[src/rtl/hazard_pkg.sv]
// Shared types and constants for the pipeline hazard controller.
package hazard_pkg;

    // Hazard FSM states.
    typedef enum logic [1:0] {
        ST_IDLE    = 2'd0,
        ST_LDSTALL = 2'd1,
        ST_MDUWAIT = 2'd2
    } state_e;

    // Execute-stage operand source selects.
    localparam logic [1:0] FWD_NONE = 2'b00;
    localparam logic [1:0] FWD_W    = 2'b01;
    localparam logic [1:0] FWD_M    = 2'b10;

endpackage

[src/rtl/hazard_ctrl_if.sv]
// Pipeline-to-hazard-controller signal bundle.
interface hazard_ctrl_if #(
    parameter int unsigned REG_AW = 5
);
    logic [REG_AW-1:0] ra1D;
    logic [REG_AW-1:0] ra2D;
    logic [REG_AW-1:0] ra1E;
    logic [REG_AW-1:0] ra2E;
    logic [REG_AW-1:0] rdE;
    logic [REG_AW-1:0] rdM;
    logic [REG_AW-1:0] rdW;
    logic              memtoregE;
    logic              regwriteM;
    logic              regwriteW;
    logic              controlChange;
    logic              mduStartE;
    logic              mduDoneE;
    logic              memReadyM;

    logic              stallF;
    logic              stallD;
    logic              stallE;
    logic              stallM;
    logic              flushD;
    logic              flushE;
    logic              flushM;
    logic              flushW;
    logic [1:0]        forwardAE;
    logic [1:0]        forwardBE;
    logic              busy;

    // Pipeline side: supplies stage info, receives controls.
    modport master (
        output ra1D, ra2D, ra1E, ra2E, rdE, rdM, rdW,
        output memtoregE, regwriteM, regwriteW, controlChange,
        output mduStartE, mduDoneE, memReadyM,
        input  stallF, stallD, stallE, stallM,
        input  flushD, flushE, flushM, flushW,
        input  forwardAE, forwardBE, busy
    );

    // Hazard controller side.
    modport slave (
        input  ra1D, ra2D, ra1E, ra2E, rdE, rdM, rdW,
        input  memtoregE, regwriteM, regwriteW, controlChange,
        input  mduStartE, mduDoneE, memReadyM,
        output stallF, stallD, stallE, stallM,
        output flushD, flushE, flushM, flushW,
        output forwardAE, forwardBE, busy
    );

endinterface

[src/rtl/fwd_sel.sv]
// Operand forwarding select for one execute-stage source register.
module fwd_sel
    import hazard_pkg::*;
#(
    parameter int unsigned REG_AW         = 5,
    parameter bit          ZERO_HARDWIRED = 1'b1
) (
    input  logic [REG_AW-1:0] ra_e,
    input  logic [REG_AW-1:0] rd_m,
    input  logic [REG_AW-1:0] rd_w,
    input  logic              regwrite_m,
    input  logic              regwrite_w,
    output logic [1:0]        fwd_c
);

    // Youngest producer wins: M before W; r0 never forwards when hardwired.
    always_comb begin
        fwd_c = FWD_NONE;
        if (ZERO_HARDWIRED && (ra_e == '0)) begin
            fwd_c = FWD_NONE;
        end else if (regwrite_m && (rd_m == ra_e)) begin
            fwd_c = FWD_M;
        end else if (regwrite_w && (rd_w == ra_e)) begin
            fwd_c = FWD_W;
        end
    end

endmodule

[src/rtl/hazard_ctrl.sv]
// Pipeline hazard controller: forwarding, load-use stall, MDU wait, memory wait.
module hazard_ctrl
    import hazard_pkg::*;
#(
    parameter int unsigned REG_AW         = 5,
    parameter int unsigned LOAD_LAT       = 1,
    parameter bit          ZERO_HARDWIRED = 1'b1
) (
    input  logic         clk,
    input  logic         reset,
    hazard_ctrl_if.slave hz
);

    localparam int unsigned CNT_W = $clog2(LOAD_LAT + 1);

    state_e             state_q, state_d;
    logic [CNT_W-1:0]   cnt_q, cnt_d;
    logic               busy_q, busy_d;

    logic               load_use_c;
    logic [1:0]         fwd_a_c, fwd_b_c;
    logic               stall_f_c, stall_d_c, stall_e_c, stall_m_c;
    logic               flush_d_c, flush_e_c, flush_m_c, flush_w_c;

    fwd_sel #(
        .REG_AW         (REG_AW),
        .ZERO_HARDWIRED (ZERO_HARDWIRED)
    ) u_fwd_a (
        .ra_e       (hz.ra1E),
        .rd_m       (hz.rdM),
        .rd_w       (hz.rdW),
        .regwrite_m (hz.regwriteM),
        .regwrite_w (hz.regwriteW),
        .fwd_c      (fwd_a_c)
    );

    fwd_sel #(
        .REG_AW         (REG_AW),
        .ZERO_HARDWIRED (ZERO_HARDWIRED)
    ) u_fwd_b (
        .ra_e       (hz.ra2E),
        .rd_m       (hz.rdM),
        .rd_w       (hz.rdW),
        .regwrite_m (hz.regwriteM),
        .regwrite_w (hz.regwriteW),
        .fwd_c      (fwd_b_c)
    );

    // Load in E whose destination a decode-stage instruction reads.
    assign load_use_c = hz.memtoregE && (hz.rdE != '0) &&
                        ((hz.ra1D == hz.rdE) || (hz.ra2D == hz.rdE));

    // Next state, stall counter and per-cycle stall/flush controls.
    always_comb begin
        state_d   = state_q;
        cnt_d     = cnt_q;
        stall_f_c = 1'b0;
        stall_d_c = 1'b0;
        stall_e_c = 1'b0;
        stall_m_c = 1'b0;
        flush_d_c = 1'b0;
        flush_e_c = 1'b0;
        flush_m_c = 1'b0;
        flush_w_c = 1'b0;

        if (!hz.memReadyM) begin
            // Memory wait freezes the whole pipe and the FSM; W gets a bubble.
            stall_f_c = 1'b1;
            stall_d_c = 1'b1;
            stall_e_c = 1'b1;
            stall_m_c = 1'b1;
            flush_w_c = 1'b1;
        end else begin
            case (state_q)
                ST_IDLE: begin
                    if (hz.controlChange) begin
                        flush_d_c = 1'b1;
                        flush_e_c = 1'b1;
                    end else if (hz.mduStartE && !hz.mduDoneE) begin
                        stall_f_c = 1'b1;
                        stall_d_c = 1'b1;
                        stall_e_c = 1'b1;
                        flush_m_c = 1'b1;
                        state_d   = ST_MDUWAIT;
                    end else if (load_use_c) begin
                        stall_f_c = 1'b1;
                        stall_d_c = 1'b1;
                        flush_e_c = 1'b1;
                        if (LOAD_LAT > 1) begin
                            state_d = ST_LDSTALL;
                            cnt_d   = CNT_W'(LOAD_LAT - 1);
                        end
                    end
                end
                ST_LDSTALL: begin
                    if (hz.controlChange) begin
                        // Redirect squashes the stalled instruction; let F reload.
                        flush_d_c = 1'b1;
                        flush_e_c = 1'b1;
                        state_d   = ST_IDLE;
                        cnt_d     = '0;
                    end else begin
                        stall_f_c = 1'b1;
                        stall_d_c = 1'b1;
                        flush_e_c = 1'b1;
                        if (cnt_q <= CNT_W'(1)) begin
                            state_d = ST_IDLE;
                            cnt_d   = '0;
                        end else begin
                            cnt_d = cnt_q - CNT_W'(1);
                        end
                    end
                end
                ST_MDUWAIT: begin
                    if (!hz.mduDoneE) begin
                        stall_f_c = 1'b1;
                        stall_d_c = 1'b1;
                        stall_e_c = 1'b1;
                        flush_m_c = 1'b1;
                    end else begin
                        state_d = ST_IDLE;
                    end
                end
                default: begin
                    state_d = ST_IDLE;
                    cnt_d   = '0;
                end
            endcase
        end

        busy_d = (state_d != ST_IDLE);
    end

    // State, counter and busy flag.
    always_ff @(posedge clk or posedge reset) begin
        if (reset) begin
            state_q <= ST_IDLE;
            cnt_q   <= '0;
            busy_q  <= 1'b0;
        end else begin
            state_q <= state_d;
            cnt_q   <= cnt_d;
            busy_q  <= busy_d;
        end
    end

    // Controls are same-cycle; held quiet while reset is asserted.
    assign hz.stallF    = stall_f_c & ~reset;
    assign hz.stallD    = stall_d_c & ~reset;
    assign hz.stallE    = stall_e_c & ~reset;
    assign hz.stallM    = stall_m_c & ~reset;
    assign hz.flushD    = flush_d_c & ~reset;
    assign hz.flushE    = flush_e_c & ~reset;
    assign hz.flushM    = flush_m_c & ~reset;
    assign hz.flushW    = flush_w_c & ~reset;
    assign hz.forwardAE = reset ? FWD_NONE : fwd_a_c;
    assign hz.forwardBE = reset ? FWD_NONE : fwd_b_c;
    assign hz.busy      = busy_q;

endmodule

[src/flat_wrapper.sv]
// flat-port wrapper written by rule: the top's interface ports become plain ports
module hazard_ctrl_flat import hazard_pkg::*;
#(
    parameter int unsigned REG_AW         = 5,
    parameter int unsigned LOAD_LAT       = 1,
    parameter bit          ZERO_HARDWIRED = 1'b1
)
  (clk, reset, hz_ra1D, hz_ra2D, hz_ra1E, hz_ra2E, hz_rdE, hz_rdM, hz_rdW, hz_memtoregE, hz_regwriteM, hz_regwriteW, hz_controlChange, hz_mduStartE, hz_mduDoneE, hz_memReadyM, hz_stallF, hz_stallD, hz_stallE, hz_stallM, hz_flushD, hz_flushE, hz_flushM, hz_flushW, hz_forwardAE, hz_forwardBE, hz_busy);
  hazard_ctrl_if #(.REG_AW(REG_AW)) hz_i ();
  input  logic clk;
  input  logic reset;
  input wire logic [$bits(hz_i.ra1D)-1:0] hz_ra1D;
  input wire logic [$bits(hz_i.ra2D)-1:0] hz_ra2D;
  input wire logic [$bits(hz_i.ra1E)-1:0] hz_ra1E;
  input wire logic [$bits(hz_i.ra2E)-1:0] hz_ra2E;
  input wire logic [$bits(hz_i.rdE)-1:0] hz_rdE;
  input wire logic [$bits(hz_i.rdM)-1:0] hz_rdM;
  input wire logic [$bits(hz_i.rdW)-1:0] hz_rdW;
  input wire logic [$bits(hz_i.memtoregE)-1:0] hz_memtoregE;
  input wire logic [$bits(hz_i.regwriteM)-1:0] hz_regwriteM;
  input wire logic [$bits(hz_i.regwriteW)-1:0] hz_regwriteW;
  input wire logic [$bits(hz_i.controlChange)-1:0] hz_controlChange;
  input wire logic [$bits(hz_i.mduStartE)-1:0] hz_mduStartE;
  input wire logic [$bits(hz_i.mduDoneE)-1:0] hz_mduDoneE;
  input wire logic [$bits(hz_i.memReadyM)-1:0] hz_memReadyM;
  output wire logic [$bits(hz_i.stallF)-1:0] hz_stallF;
  output wire logic [$bits(hz_i.stallD)-1:0] hz_stallD;
  output wire logic [$bits(hz_i.stallE)-1:0] hz_stallE;
  output wire logic [$bits(hz_i.stallM)-1:0] hz_stallM;
  output wire logic [$bits(hz_i.flushD)-1:0] hz_flushD;
  output wire logic [$bits(hz_i.flushE)-1:0] hz_flushE;
  output wire logic [$bits(hz_i.flushM)-1:0] hz_flushM;
  output wire logic [$bits(hz_i.flushW)-1:0] hz_flushW;
  output wire logic [$bits(hz_i.forwardAE)-1:0] hz_forwardAE;
  output wire logic [$bits(hz_i.forwardBE)-1:0] hz_forwardBE;
  output wire logic [$bits(hz_i.busy)-1:0] hz_busy;
  assign hz_i.ra1D = hz_ra1D;
  assign hz_i.ra2D = hz_ra2D;
  assign hz_i.ra1E = hz_ra1E;
  assign hz_i.ra2E = hz_ra2E;
  assign hz_i.rdE = hz_rdE;
  assign hz_i.rdM = hz_rdM;
  assign hz_i.rdW = hz_rdW;
  assign hz_i.memtoregE = hz_memtoregE;
  assign hz_i.regwriteM = hz_regwriteM;
  assign hz_i.regwriteW = hz_regwriteW;
  assign hz_i.controlChange = hz_controlChange;
  assign hz_i.mduStartE = hz_mduStartE;
  assign hz_i.mduDoneE = hz_mduDoneE;
  assign hz_i.memReadyM = hz_memReadyM;
  assign hz_stallF = hz_i.stallF;
  assign hz_stallD = hz_i.stallD;
  assign hz_stallE = hz_i.stallE;
  assign hz_stallM = hz_i.stallM;
  assign hz_flushD = hz_i.flushD;
  assign hz_flushE = hz_i.flushE;
  assign hz_flushM = hz_i.flushM;
  assign hz_flushW = hz_i.flushW;
  assign hz_forwardAE = hz_i.forwardAE;
  assign hz_forwardBE = hz_i.forwardBE;
  assign hz_busy = hz_i.busy;
  hazard_ctrl #(.REG_AW(REG_AW), .LOAD_LAT(LOAD_LAT), .ZERO_HARDWIRED(ZERO_HARDWIRED)) u_core (.clk(clk), .reset(reset), .hz(hz_i));
endmodule
[config.mk]
export PLATFORM = ihp-sg13g2
export DESIGN_NAME = hazard_ctrl_flat
export DESIGN_NICKNAME = d
export VERILOG_FILES = /design/src/rtl/hazard_pkg.sv /design/src/rtl/hazard_ctrl_if.sv /design/src/rtl/fwd_sel.sv /design/src/rtl/hazard_ctrl.sv /design/src/flat_wrapper.sv
export SDC_FILE = /design/constraint.sdc
export NUM_CORES = 1
export LEC_CHECK = 0
export BUFFER_PORTS_ARGS = -buffer_cell sg13g2_buf_2
export CORE_AREA = 18 18 81 84
export DETAILED_ROUTE_END_ITERATION = 10
export DIE_AREA = 0 0 99 102
export HOLD_SLACK_MARGIN = 0.1
export PLACE_DENSITY_LB_ADDON = 0.2
export RECOVER_POWER = 100
export SYNTH_ARGS = -nofsm -noshare
export SYNTH_HDL_FRONTEND = slang
export SYNTH_SLANG_ARGS = --single-unit
[constraint.sdc]
create_clock -name clk -period 1.8 [get_ports clk]
set_input_delay 0.54 -clock clk [delete_from_list [all_inputs] [get_ports clk]]
set_output_delay 0.54 -clock clk [all_outputs]
set_load 0.05 [all_outputs]
* Word-level counts from Yosys, hierarchy flattened
Index checks and enable logic that the tools add are counted.
Cells by class: equality and inequality tests 8, mux-type cells 33, bitwise logic cells 7, reduce and logical (&&, ||, !) cells 15
Operators by type and width (count):
- $eq A5 B5 Y1 | 6
- $mux W2 | 10
- $mux W1 | 19
- $logic_not A5 Y1 | 2
- $logic_and A1 B1 Y1 | 7
- $and A1 B1 Y1 | 6
- $reduce_bool A5 Y1 | 1
- $pmux W1 S2 | 2
- $pmux W2 S2 | 1
- $pmux W1 S3 | 1
- $eq A2 B1 Y1 const B | 1
- $eq A2 B2 Y1 const B | 1
- $logic_not A2 Y1 | 1
- $reduce_bool A2 Y1 | 1
- $reduce_or A2 Y1 | 1
- $logic_not A1 Y1 | 1
- $logic_or A1 B1 Y1 | 1
- $not A1 Y1 | 1
Word-level totals: bits in registers 3, input port bits 44, output and inout port bits 13, word-level logic and storage cells 65

* Longest topological paths before layout
Gate-level depths: netlist of run 1.
word-level depth 9, depth in mapped cells 5, mapped depth without buffers 4

* Hierarchy
From an unflattened synthesis of run 1, not the netlist that was laid out.
Second synthesis, totals: cells, all modules 91, area total of the unflattened synthesis 1128.5 um^2
Modules (own cells, without submodules):
- hazard_ctrl | instances 1, cells an instance 55, area an instance 653.1 um^2, sequential area each 147.0 um^2
- fwd_sel | instances 2, cells an instance 18, area an instance 237.7 um^2, sequential area each 0.0 um^2

* Worst setup path after synthesis of run 1
Ideal clock, no wire load.
path type input port to output port, from input port hz_ra1D[2], to output port hz_stallF, arrival 1.575 ns, data required time 1.260 ns, path slack -0.315 ns, cell stages on the path 5, path buffers 1, cell sequence xor2_1 -> nor3_1 -> a22oi_1 -> o21ai_1 -> buf_1
Between the ends: longest elaborated chain between the ends 9
Ends and longest elaborated chain:
- start, declared | line flat_wrapper.sv:12 | input wire logic [$bits(hz_i.ra1D)-1:0] hz_ra1D;
- $eq A5 B5 Y1 | line hazard_ctrl.sv:51 | ((hz.ra1D == hz.rdE) || (hz.ra2D == hz.rdE));
- $logic_or A1 B1 Y1 | line hazard_ctrl.sv:51
- $logic_and A1 B1 Y1 | line hazard_ctrl.sv:50 | assign load_use_c = hz.memtoregE && (hz.rdE != '0) &&
- $mux W1 (3 in a row)
- $pmux W1 S3
- $mux W1
- $and A1 B1 Y1
- end, declared | line flat_wrapper.sv:26 | output wire logic [$bits(hz_i.stallF)-1:0] hz_stallF;
No other way between the ends.

* Worst setup path after layout of run 1
from input port hz_ra1E[0], to output port hz_forwardAE[0]
Between the ends: longest elaborated chain between the ends 6, elaborated cells on any way between the ends 9, those cells by class eq/ne: 2; mux: 4; reduce/logical: 3
Ends and longest elaborated chain:
- start, declared | line flat_wrapper.sv:14 | input wire logic [$bits(hz_i.ra1E)-1:0] hz_ra1E;
- $eq A5 B5 Y1 | line fwd_sel.sv:23 | end else if (regwrite_w && (rd_w == ra_e)) begin
- $logic_and A1 B1 Y1 | line fwd_sel.sv:23
- $mux W1 | line fwd_sel.sv:23
- $mux W2 | line fwd_sel.sv:21 | end else if (regwrite_m && (rd_m == ra_e)) begin
- $mux W2 (*) | line fwd_sel.sv:19 | if (ZERO_HARDWIRED && (ra_e == '0)) begin
- $mux W2 (*) | line hazard_ctrl.sv:156 | assign hz.forwardAE = reset ? FWD_NONE : fwd_a_c;
- end, declared | line flat_wrapper.sv:34 | output wire logic [$bits(hz_i.forwardAE)-1:0] hz_forwardAE;
Mark *: on every way between the ends. The rest lies on a longest branch, timed or not.

==> flow_metrics.py, run 1 <==
metrics = {
    "floorplanning": {
        "die_h_um": 102,
        "pin_count": 57,
        "core_area_um2": 4010,
        "dieArea_um2": 10100,
        "well_tap_count": 0,
        "start_util_pct": 27.7,
        "fp.dieW_um": 99,
        "fp-row-count": 17,
    },
    "logic_synthesis": {
        "synth_area_um2": 1110,
        "synth_cells": 88,
        "synth.distinct_cells": 22,
        "synth-seq-cells": 3,
        "yosys_warnings": 1,
        "synth_fp_nets": 132,
        "seq_area_frac_synth_pct": 13.2,
        "avgSynthCellArea_um2": 12.6,
    },
    "global_routing": {
        "grt_pass1_wl_um": 5750,
        "antenna_found_initial": 0,
        "grtUsageTotal_pct": 5.06,
        "grt_max_degree": 6,
        "grt_pass1_vias": 857,
        "overflow": 0,
    },
    "place": {
        "hpwl_um": 3240,
        "dp_cells": 152,
        "port_buffers": 56,
        "place_congestion": 0.539,
    },
    "power_and_ir_drop": {
        "power_density_nw_per_um2": 154,
        "p_leak_nw": 134,
        "ir_worst_vdd_mv": 0.564,
        "p_total_mw": 0.341,
    },
    "clock_tree": {
        "insertion_delay_ps": 130,
        "root_buffer": "buf_2",
        "clockBufferDepth": 2,
        "ctsHtreeMaxLevel": 1,
        "cts.clk_slew.worst_paths_ps": 30,
        "cts.sink_count": 3,
        "cts_buffers": 3,
        "cts_tree": "done",
    },
    "outcome": {
        "status": "completed",
    },
    "cells_and_area": {
        "num_antenna_cells": 0,
        "fill_cells": 241,
        "layout-drive-gt1-share_pct": 39.6,
        "area_delta_synth_final_pct": 99.8,
        "utilization_pct": 55.4,
        "stdcell_count": 159,
        "nets": 204,
    },
    "sta": {
        "setup_violations": 0,
        "drv_fanout": 0,
        "fin_crit_sh_pct": 99.9,
        "worst_pin_slew_ps": 228,
        "clock_skew_ps": 1.65,
        "period_needed_ps": 1800,
        "max_freq_mhz": 556,
        "slew_violations": 0,
        "relSlewSlack_pct": 90.9,
        "hold_viol": 0,
        "grt_setup_unrepaired": "yes",
    },
    "worst_setup_path": {
        "crit_path_start_kind": "input port",
        "rr_worst_depth": 4,
        "worstPathRequired_ps": 1260,
        "reg2reg_from": "u_core.state_q[0]",
        "worstPathArrival_ps": 1260,
        "endpoint_kind": "output port",
        "cp_max_fo": 2,
        "path_class": "input port to output port",
        "rrSetupSlack_ps": 1040,
        "r2r-end": "u_core.hz.busy",
    },
    "job": {
        "maxCapViolations": 0,
    },
    "worst_hold_path": {
        "holdCritPathClass": "flop to flop",
        "hold_end": "u_core.state_q[0]",
        "worstHoldStart": "u_core.state_q[0]",
        "hold_path_depth": 2,
    },
    "drt": {
        "detail_route.wl_per_cell_um": 24.6,
        "wl_metal4_um": 15,
        "post-route-drc-count": 0,
        "wl_metal2_um": 2230,
        "antenna_left": 0,
        "wl_um": 3910,
        "vias": 796,
        "drtIter0Drc": 27,
        "drtPass1Iterations": 4,
        "metal3WireLength_um": 1660,
        "vias_per_cell": 5.01,
    },
}
==> worst max path at each step <==
stage,from,to,slack (ps),cells after the start
2_1_floorplan,hz_ra1D[2],hz_stallF,-280,5
3_3_place_gp,hz_ra1E[3],hz_forwardAE[0],-20,7
3_5_place_dp,hz_ra2E[1],hz_forwardBE[1],-30,6
4_1_cts,hz_rdE[2],hz_stallD,-3,6
5_1_grt,hz_rdE[1],hz_stallF,-50,6
6_report,hz_ra1E[0],hz_forwardAE[0],2,7
==> logic make-up (layout without fill, tap and decap cells) <==
group | count (synthesis) | count (layout) | share of synthesized area, %
AND/OR/NAND/NOR | 39 | 39 | 35.6
XOR/XNOR | 30 | 30 | 39.2
AO/OA/AOI/OAI | 10 | 10 | 8.80
buffers and inverters | 6 | 77 | 3.26
flip-flops | 3 | 3 | 13.2
==> stage by stage <==
step / TNS, ps / instance area [um2] / worst slack [ps] / hold slack (ps)
detailed placement: -85.9 / 1680 / -34.5 / 335
finish: 0 / 2220 / 2.01 / 348
CTS: -5.93 / 1820 / -3.25 / 344
global route: -179 / 2220 / -51.4 / 379
floorplan: -283 / 1110 / -278 / 291
global placement: -47.6 / 1680 / -24.1 / 331
==> synth_stat cells, drive strengths merged <==
cell type | number | share of area (%)
nand3 | 4 | 3.3
a21oi | 2 | 1.6
nand2b | 4 | 3.3
buf | 2 | 1.3
a21o | 1 | 1.1
xnor2 | 8 | 10
nor2b | 4 | 3.3
nand4 | 2 | 2.0
or2 | 2 | 1.6
nor4 | 7 | 8.8
o21ai | 5 | 4.1
nor2 | 7 | 4.6
and2 | 3 | 2.4
nor3 | 4 | 4.6
inv | 4 | 2.0
dfrbpq | 3 | 13
xor2 | 22 | 29
a22oi | 2 | 2.0
nand2 | 1 | 0.65
and3 | 1 | 1.1
==> placed cells by master (no fill, tap or decap) <==
cell | Yosys | routed
a21o_1 | 1 | 1
nand4_1 | 2 | 2
buf_8 | 0 | 16
buf_1 | 2 | 18
nor2_1 | 7 | 6
nor2b_1 | 4 | 3
nor3_2 | 2 | 4
and2_1 | 3 | 3
xnor2_1 | 8 | 8
or2_1 | 2 | 2
nor2_2 | 0 | 1
nor2b_2 | 0 | 1
a22oi_1 | 2 | 2
buf_16 | 0 | 6
nor4_2 | 2 | 3
o21ai_1 | 5 | 5
nand2b_1 | 4 | 4
xor2_1 | 22 | 22
a21oi_1 | 2 | 2
nand2_1 | 1 | 1
buf_4 | 0 | 3
and3_1 | 1 | 1
nand3_1 | 4 | 4
nor4_1 | 5 | 4
buf_2 | 0 | 29
dfrbpq_1 | 3 | 3
inv_1 | 4 | 5
==> layout make-up <==
| type | instances | area [um2] | area share (%) |
|---|---|---|---|
| clock buffers | 3 | 27.2 | 1.22 |
| clock inverters | 1 | 5.44 | 0.245 |
| inverters | 4 | 21.8 | 0.980 |
| multi-input cells | 79 | 962 | 43.3 |
| flip-flops and latches | 3 | 147 | 6.61 |
| repair buffers | 69 | 1060 | 47.7 |
==> layer usage <==
layer	part of all wire, %	vias up	track usage, %
Metal1	-	443	-
Metal2	57	349	13.4
Metal3	43	4	7.40
Metal4	0.38	0	0
Metal5	0	-	0
==> flip-flops by register name (all words and copies together) (netlist names) <==
signal / flops
u_core.hz.busy: 1
u_core.state_q: 2
==> critical path, stage by stage <==
cell	delay, ps
buf_16	60
xor2_1	110
nor4_2	140
nand3_1	140
buf_1	100
and2_1	80
buf_8	90
==> where the power goes <==
part | switching, mW | internal, mW | total, mW
clock | 0.0202 | 0.0341 | 0.0544
sequential | 0.00193 | 0.0953 | 0.0973
combinational | 0.0798 | 0.110 | 0.190
==> repair_timing <==
item / 4_1_cts / 5_1_grt
hold buffers: 0 / 0
resized for setup: 11 / 30
setup buffers: 0 / 3
endpoints found under the hold margin: 0 / 0
setup endpoints to repair: 5 / 7
pin swaps: 8 / 18
Power figures use the tool's default switching activity.
==> inputs of run 2 (changes only) <==
CTS_CLUSTER_DIAMETER = 40   (was default)
clock period = 2.1 ns   (was 1.8 ns; I/O delays follow)
==> run 2 against run 1 <==
Global-route usage is 0.28 points lower. Sequential power is 15% lower. Setup slack better by 74 ps. Cell count is 7.5% lower. Wire length is 12% lower. Clock power is 15% lower. Register-to-register slack better by 310 ps. Worst hold slack worse by 12 ps. Sequential share of layout area is 2.4 points higher. Largest cell class is now multi-input gates. Largest power group unchanged.
==> flow_metrics.py, run 2 (synthesis results as in run 1) <==
metrics = {
    "outcome": {
        "status": "completed",
    },
    "cells_and_area": {
        "top_register": "u_core.state_q",
        "final_common_cell": "buf_2",
        "layout-drive-gt1-share_pct": 36.1,
        "largest_reg_flops": 2,
        "num_antenna_cells": 0,
        "area_delta_synth_final_pct": 45.8,
        "nets": 192,
        "layout_common_cells": "buf_2, xor2_1, buf_1",
        "utilization_pct": 40.5,
    },
    "worst_hold_path": {
        "holdCritPathClass": "flop to flop",
        "hold_path_depth": 2,
        "worstHoldStart": "u_core.state_q[0]",
        "hold_end": "u_core.state_q[0]",
    },
    "sta": {
        "clock_skew_ps": 1.25,
        "final.setup.tns_ps": 0,
        "drv_fanout": 0,
        "setup_violations": 0,
        "fin_crit_sh_pct": 96.4,
        "relSlewSlack_pct": 91.1,
        "slew_violations": 0,
        "whs_ps": 336,
        "worst_pin_slew_ps": 222,
        "hold_viol": 0,
        "worst_slack_ps": 75.9,
        "period_needed_ps": 2020,
        "grt_setup_unrepaired": "no",
        "max_freq_mhz": 494,
    },
    "place": {
        "place_congestion": 0.536,
        "hpwl_um": 3160,
        "port_buffers": 56,
        "dpl_worst_slack_ps": 87.9,
    },
    "global_routing": {
        "grt_pass1_wl_um": 5380,
        "antenna_found_initial": 0,
        "grt_pass1_vias": 870,
        "grt_max_degree": 8,
        "overflow": 0,
        "grtUsageTotal_pct": 4.78,
    },
    "drt": {
        "post-route-drc-count": 0,
        "vias_per_cell": 5.10,
        "drtPass1Iterations": 4,
        "wl_um": 3460,
        "drtIter0Drc": 42,
        "vias": 749,
        "detail_route.wl_per_cell_um": 23.5,
        "antenna_left": 0,
    },
    "worst_setup_path": {
        "rrSetupSlack_ps": 1350,
        "r2r-end": "u_core.hz.busy",
        "crit_path_start_kind": "input port",
        "worstPathArrival_ps": 1390,
        "reg2reg_from": "u_core.state_q[0]",
        "worstPathRequired_ps": 1470,
        "rr_worst_depth": 4,
        "cp_max_fo": 3,
        "path_class": "input port to output port",
        "endpoint_kind": "output port",
    },
    "floorplanning": {
        "fp-row-count": 17,
        "start_util_pct": 27.7,
        "die_h_um": 102,
        "well_tap_count": 0,
        "dieArea_um2": 10100,
        "core_area_um2": 4010,
        "fp.dieW_um": 99,
        "pin_count": 57,
    },
    "power_and_ir_drop": {
        "p_total_mw": 0.246,
        "p_leak_nw": 153,
        "power_density_nw_per_um2": 152,
        "ir_worst_vdd_mv": 0.784,
    },
    "clock_tree": {
        "insertion_delay_ps": 130,
        "root_buffer": "buf_2",
        "cts.sink_count": 3,
        "clockBufferDepth": 2,
        "cts_buffers": 3,
        "cts_tree": "done",
        "cts_setup_buffers": 0,
        "cts_resized": 0,
        "ctsHtreeMaxLevel": 1,
        "cts.clk_slew.worst_paths_ps": 30,
        "cts_hold_buf": 0,
    },
    "job": {
        "maxCapViolations": 0,
    },
}
run 2: worst max-delay path by stage:
| stage | endpoint | from | slack [ps] | cells past startpoint |
|---|---|---|---|---|
| after floorplan | hz_stallF | hz_ra1D[2] | -160 | 5 |
| after global placement | hz_forwardBE[1] | hz_ra2E[3] | 100 | 6 |
| after detailed placement | hz_forwardAE[1] | hz_ra1E[3] | 90 | 6 |
| after CTS | hz_forwardAE[1] | hz_ra1E[3] | 90 | 6 |
| after global routing | hz_forwardBE[0] | reset | 2 | 6 |
| final | hz_forwardAE[1] | hz_ra1E[3] | 80 | 6 |
run 2: area by class of cell:
class | instances | area (um2)
Fill cell | 286 | 2390
Multi-Input combinational cell | 79 | 922
Timing Repair Buffer | 57 | 499
Sequential cell | 3 | 147
Clock buffer | 3 | 27.2
Inverter | 4 | 21.8
Clock inverter | 1 | 5.44
run 2: metal layers:
metal | up-vias | global-route usage (%) | routed length [um]
Metal2 | 327 | 11.3 | 1800
Metal3 | 4 | 8.10 | 1650
Metal1 | 418 | - | -
Metal4 | 0 | 0 | 5
Metal5 | - | 0 | 0
run 2: power by group:
group / internal [mW] / switching [mW] / total (mW)
clock: 0.0292 / 0.0170 / 0.0463
sequential: 0.0817 / 0.00126 / 0.0830
combinational: 0.0536 / 0.0635 / 0.117
total: 0.165 / 0.0817 / 0.246
run 2: through the flow:
| stage | instance area (um2) | std cells |
|---|---|---|
| after floorplan | 1110 | 88 |
| after detailed placement | 1610 | 143 |
| final | 1620 | 147 |
| after global routing | 1620 | 147 |
| after CTS | 1650 | 147 |
| after global placement | 1610 | 143 |
run 2: critical path, stage by stage:
cell and delay [ps]:
buf_2 70, xor2_1 120, nor4_2 140, nand3_1 130, nor3_1 130, buf_2 170
==> inputs of run 3 (changes only) <==
REMOVE_ABC_BUFFERS = 1   (was default)
==> run 3 against run 2 <==
Design area increased by 0.56%. Power increased by 0.99%. Sequential share of layout area decreased by 0.050 points. Non-clock buffer count unchanged. Wire length increased by 3.4%. Sequential power about the same. Via count increased by 2.9%. Clock skew increased by 3.7 ps. Register-to-register slack about the same. Worst hold slack improved by 7.2 ps. Sequential cell count unchanged. Cell count unchanged. Critical endpoint unchanged. Largest power group unchanged. Highest routed layer unchanged.
==> flow_metrics.py, run 3 (synthesis results as in run 1) <==
metrics = {
    "power_and_ir_drop": {
        "p_total_mw": 0.249,
        "power_density_nw_per_um2": 153,
        "ir_worst_vdd_mv": 0.658,
        "p_leak_nw": 153,
    },
    "clock_tree": {
        "cts.sink_count": 3,
        "ctsHtreeMaxLevel": 1,
        "insertion_delay_ps": 140,
        "cts_setup_buffers": 0,
        "cts_tree": "done",
        "cts_hold_buf": 0,
        "cts_resized": 0,
        "cts_buffers": 3,
        "clockBufferDepth": 2,
        "root_buffer": "buf_2",
        "cts.clk_slew.worst_paths_ps": 30,
    },
    "floorplanning": {
        "pin_count": 57,
        "fp-row-count": 17,
        "well_tap_count": 0,
        "dieArea_um2": 10100,
        "start_util_pct": 27.7,
        "fp.dieW_um": 99,
        "core_area_um2": 4010,
        "die_h_um": 102,
    },
    "global_routing": {
        "grt_pass1_vias": 849,
        "grt_max_degree": 8,
        "grtUsageTotal_pct": 4.97,
        "overflow": 0,
        "grt_pass1_wl_um": 5530,
        "antenna_found_initial": 0,
    },
    "sta": {
        "grt_setup_unrepaired": "no",
        "hold_viol": 0,
        "clock_skew_ps": 4.97,
        "final.setup.tns_ps": 0,
        "period_needed_ps": 2020,
        "drv_fanout": 0,
        "max_freq_mhz": 495,
        "worst_pin_slew_ps": 223,
        "fin_crit_sh_pct": 96.3,
        "slew_violations": 0,
        "relSlewSlack_pct": 91.1,
        "worst_slack_ps": 77.8,
        "setup_violations": 0,
    },
    "drt": {
        "vias_per_cell": 5.24,
        "post-route-drc-count": 0,
        "drtIter0Drc": 35,
        "drtPass1Iterations": 4,
        "wl_metal2_um": 1830,
        "detail_route.wl_per_cell_um": 24.3,
        "antenna_left": 0,
        "vias": 771,
        "wl_metal4_um": 18,
        "wl_um": 3570,
        "metal3WireLength_um": 1730,
    },
    "worst_setup_path": {
        "cp_slowest_cell": "buf_2",
        "cp.depth": 6,
        "reg2reg_from": "u_core.state_q[0]",
        "cp.buffers_inverters": 2,
        "rrSetupSlack_ps": 1350,
        "rr_worst_depth": 4,
        "max_stage_delay_ps": 160,
        "worstPathRequired_ps": 1470,
        "path_cells": "buf_2 -> xor2_1 -> nor4_2 -> nand3_1 -> nor3_2 -> buf_2",
        "worstPathArrival_ps": 1390,
        "path_class": "input port to output port",
        "r2r-end": "u_core.hz.busy",
        "cp_max_fo": 2,
        "cp-endpoint": "hz_forwardAE[1]",
        "crit_family": "simple AND/OR/NAND/NOR gates",
        "crit_path_start_kind": "input port",
        "crit_start": "hz_rdM[0]",
        "path_common_cell": "buf_2",
        "endpoint_kind": "output port",
    },
    "cells_and_area": {
        "fin_area_um2": 1630,
        "layout_common_cells": "buf_2, xor2_1, buf_1",
        "nets": 192,
        "top_register": "u_core.state_q",
        "final_common_cell": "buf_2",
        "layout-drive-gt1-share_pct": 37.4,
        "area_delta_synth_final_pct": 46.7,
        "fill_cells": 277,
        "num_antenna_cells": 0,
        "largest_reg_flops": 2,
    },
    "place": {
        "hpwl_um": 3260,
        "dpl_worst_slack_ps": 82.3,
        "place_area_um2": 1610,
        "port_buffers": 56,
        "place_congestion": 0.576,
    },
    "outcome": {
        "status": "completed",
    },
    "worst_hold_path": {
        "holdCritPathClass": "flop to flop",
    },
    "job": {
        "maxCapViolations": 0,
    },
}
[run 3: cell types whose count changed in the layout (fill, tap and decap cells not counted)]
cell and change:
buf_1 -1, buf_2 +1, nor3_1 -1, nor3_2 +1
[run 3: worst min path at each step]
stage,startpoint,to,slack [ps],cells after the start
2_1_floorplan,u_core.state_q[0],u_core.state_q[0],290,2
3_3_place_gp,u_core.state_q[1],u_core.state_q[1],330,2
3_5_place_dp,u_core.state_q[0],u_core.state_q[0],330,2
4_1_cts,u_core.state_q[0],u_core.state_q[0],340,2
5_1_grt,u_core.state_q[0],u_core.state_q[0],360,2
6_report,u_core.state_q[1],u_core.state_q[1],340,2
[run 3: final cells by class]
| type | count | area (um2) | area share (%) |
|---|---|---|---|
| multi-input cells | 79 | 929 | 57.0 |
| repair buffers | 57 | 501 | 30.7 |
| flip-flops and latches | 3 | 147 | 9.01 |
| clock buffers | 3 | 27.2 | 1.67 |
| inverters | 4 | 21.8 | 1.33 |
| clock inverters | 1 | 5.44 | 0.334 |
[run 3: layer usage]
metal,track usage (%),vias to the layer above,share of wire [%]
Metal1,-,420,-
Metal2,11.8,341,51
Metal3,8.40,10,48
Metal4,0,0,0.50
Metal5,0,-,0
[run 3: per-stage QoR]
step / hold slack (ps) / cells / util (%)
3_5_place_dp: 334 / 143 / 40.2
4_1_cts: 342 / 147 / 41.0
6_report: 343 / 147 / 40.7
5_1_grt: 361 / 147 / 40.7
3_3_place_gp: 327 / 143 / 40.2
2_1_floorplan: 291 / 86 / -
[run 3: worst reg2reg max path: cells and delay by family (launching register included)]
family / cells / stage delay [ps]
AOI/OAI and AO/OA: 2 / 240
and+or+nand+nor: 2 / 210
DFF: 1 / 180
[run 3: report_power, final]
part	internal [mW]	total (mW)	switching [mW]
combinational	0.0539	0.118	0.0641
clock	0.0293	0.0480	0.0186
sequential	0.0817	0.0829	0.00122
total	0.165	0.249	0.0839
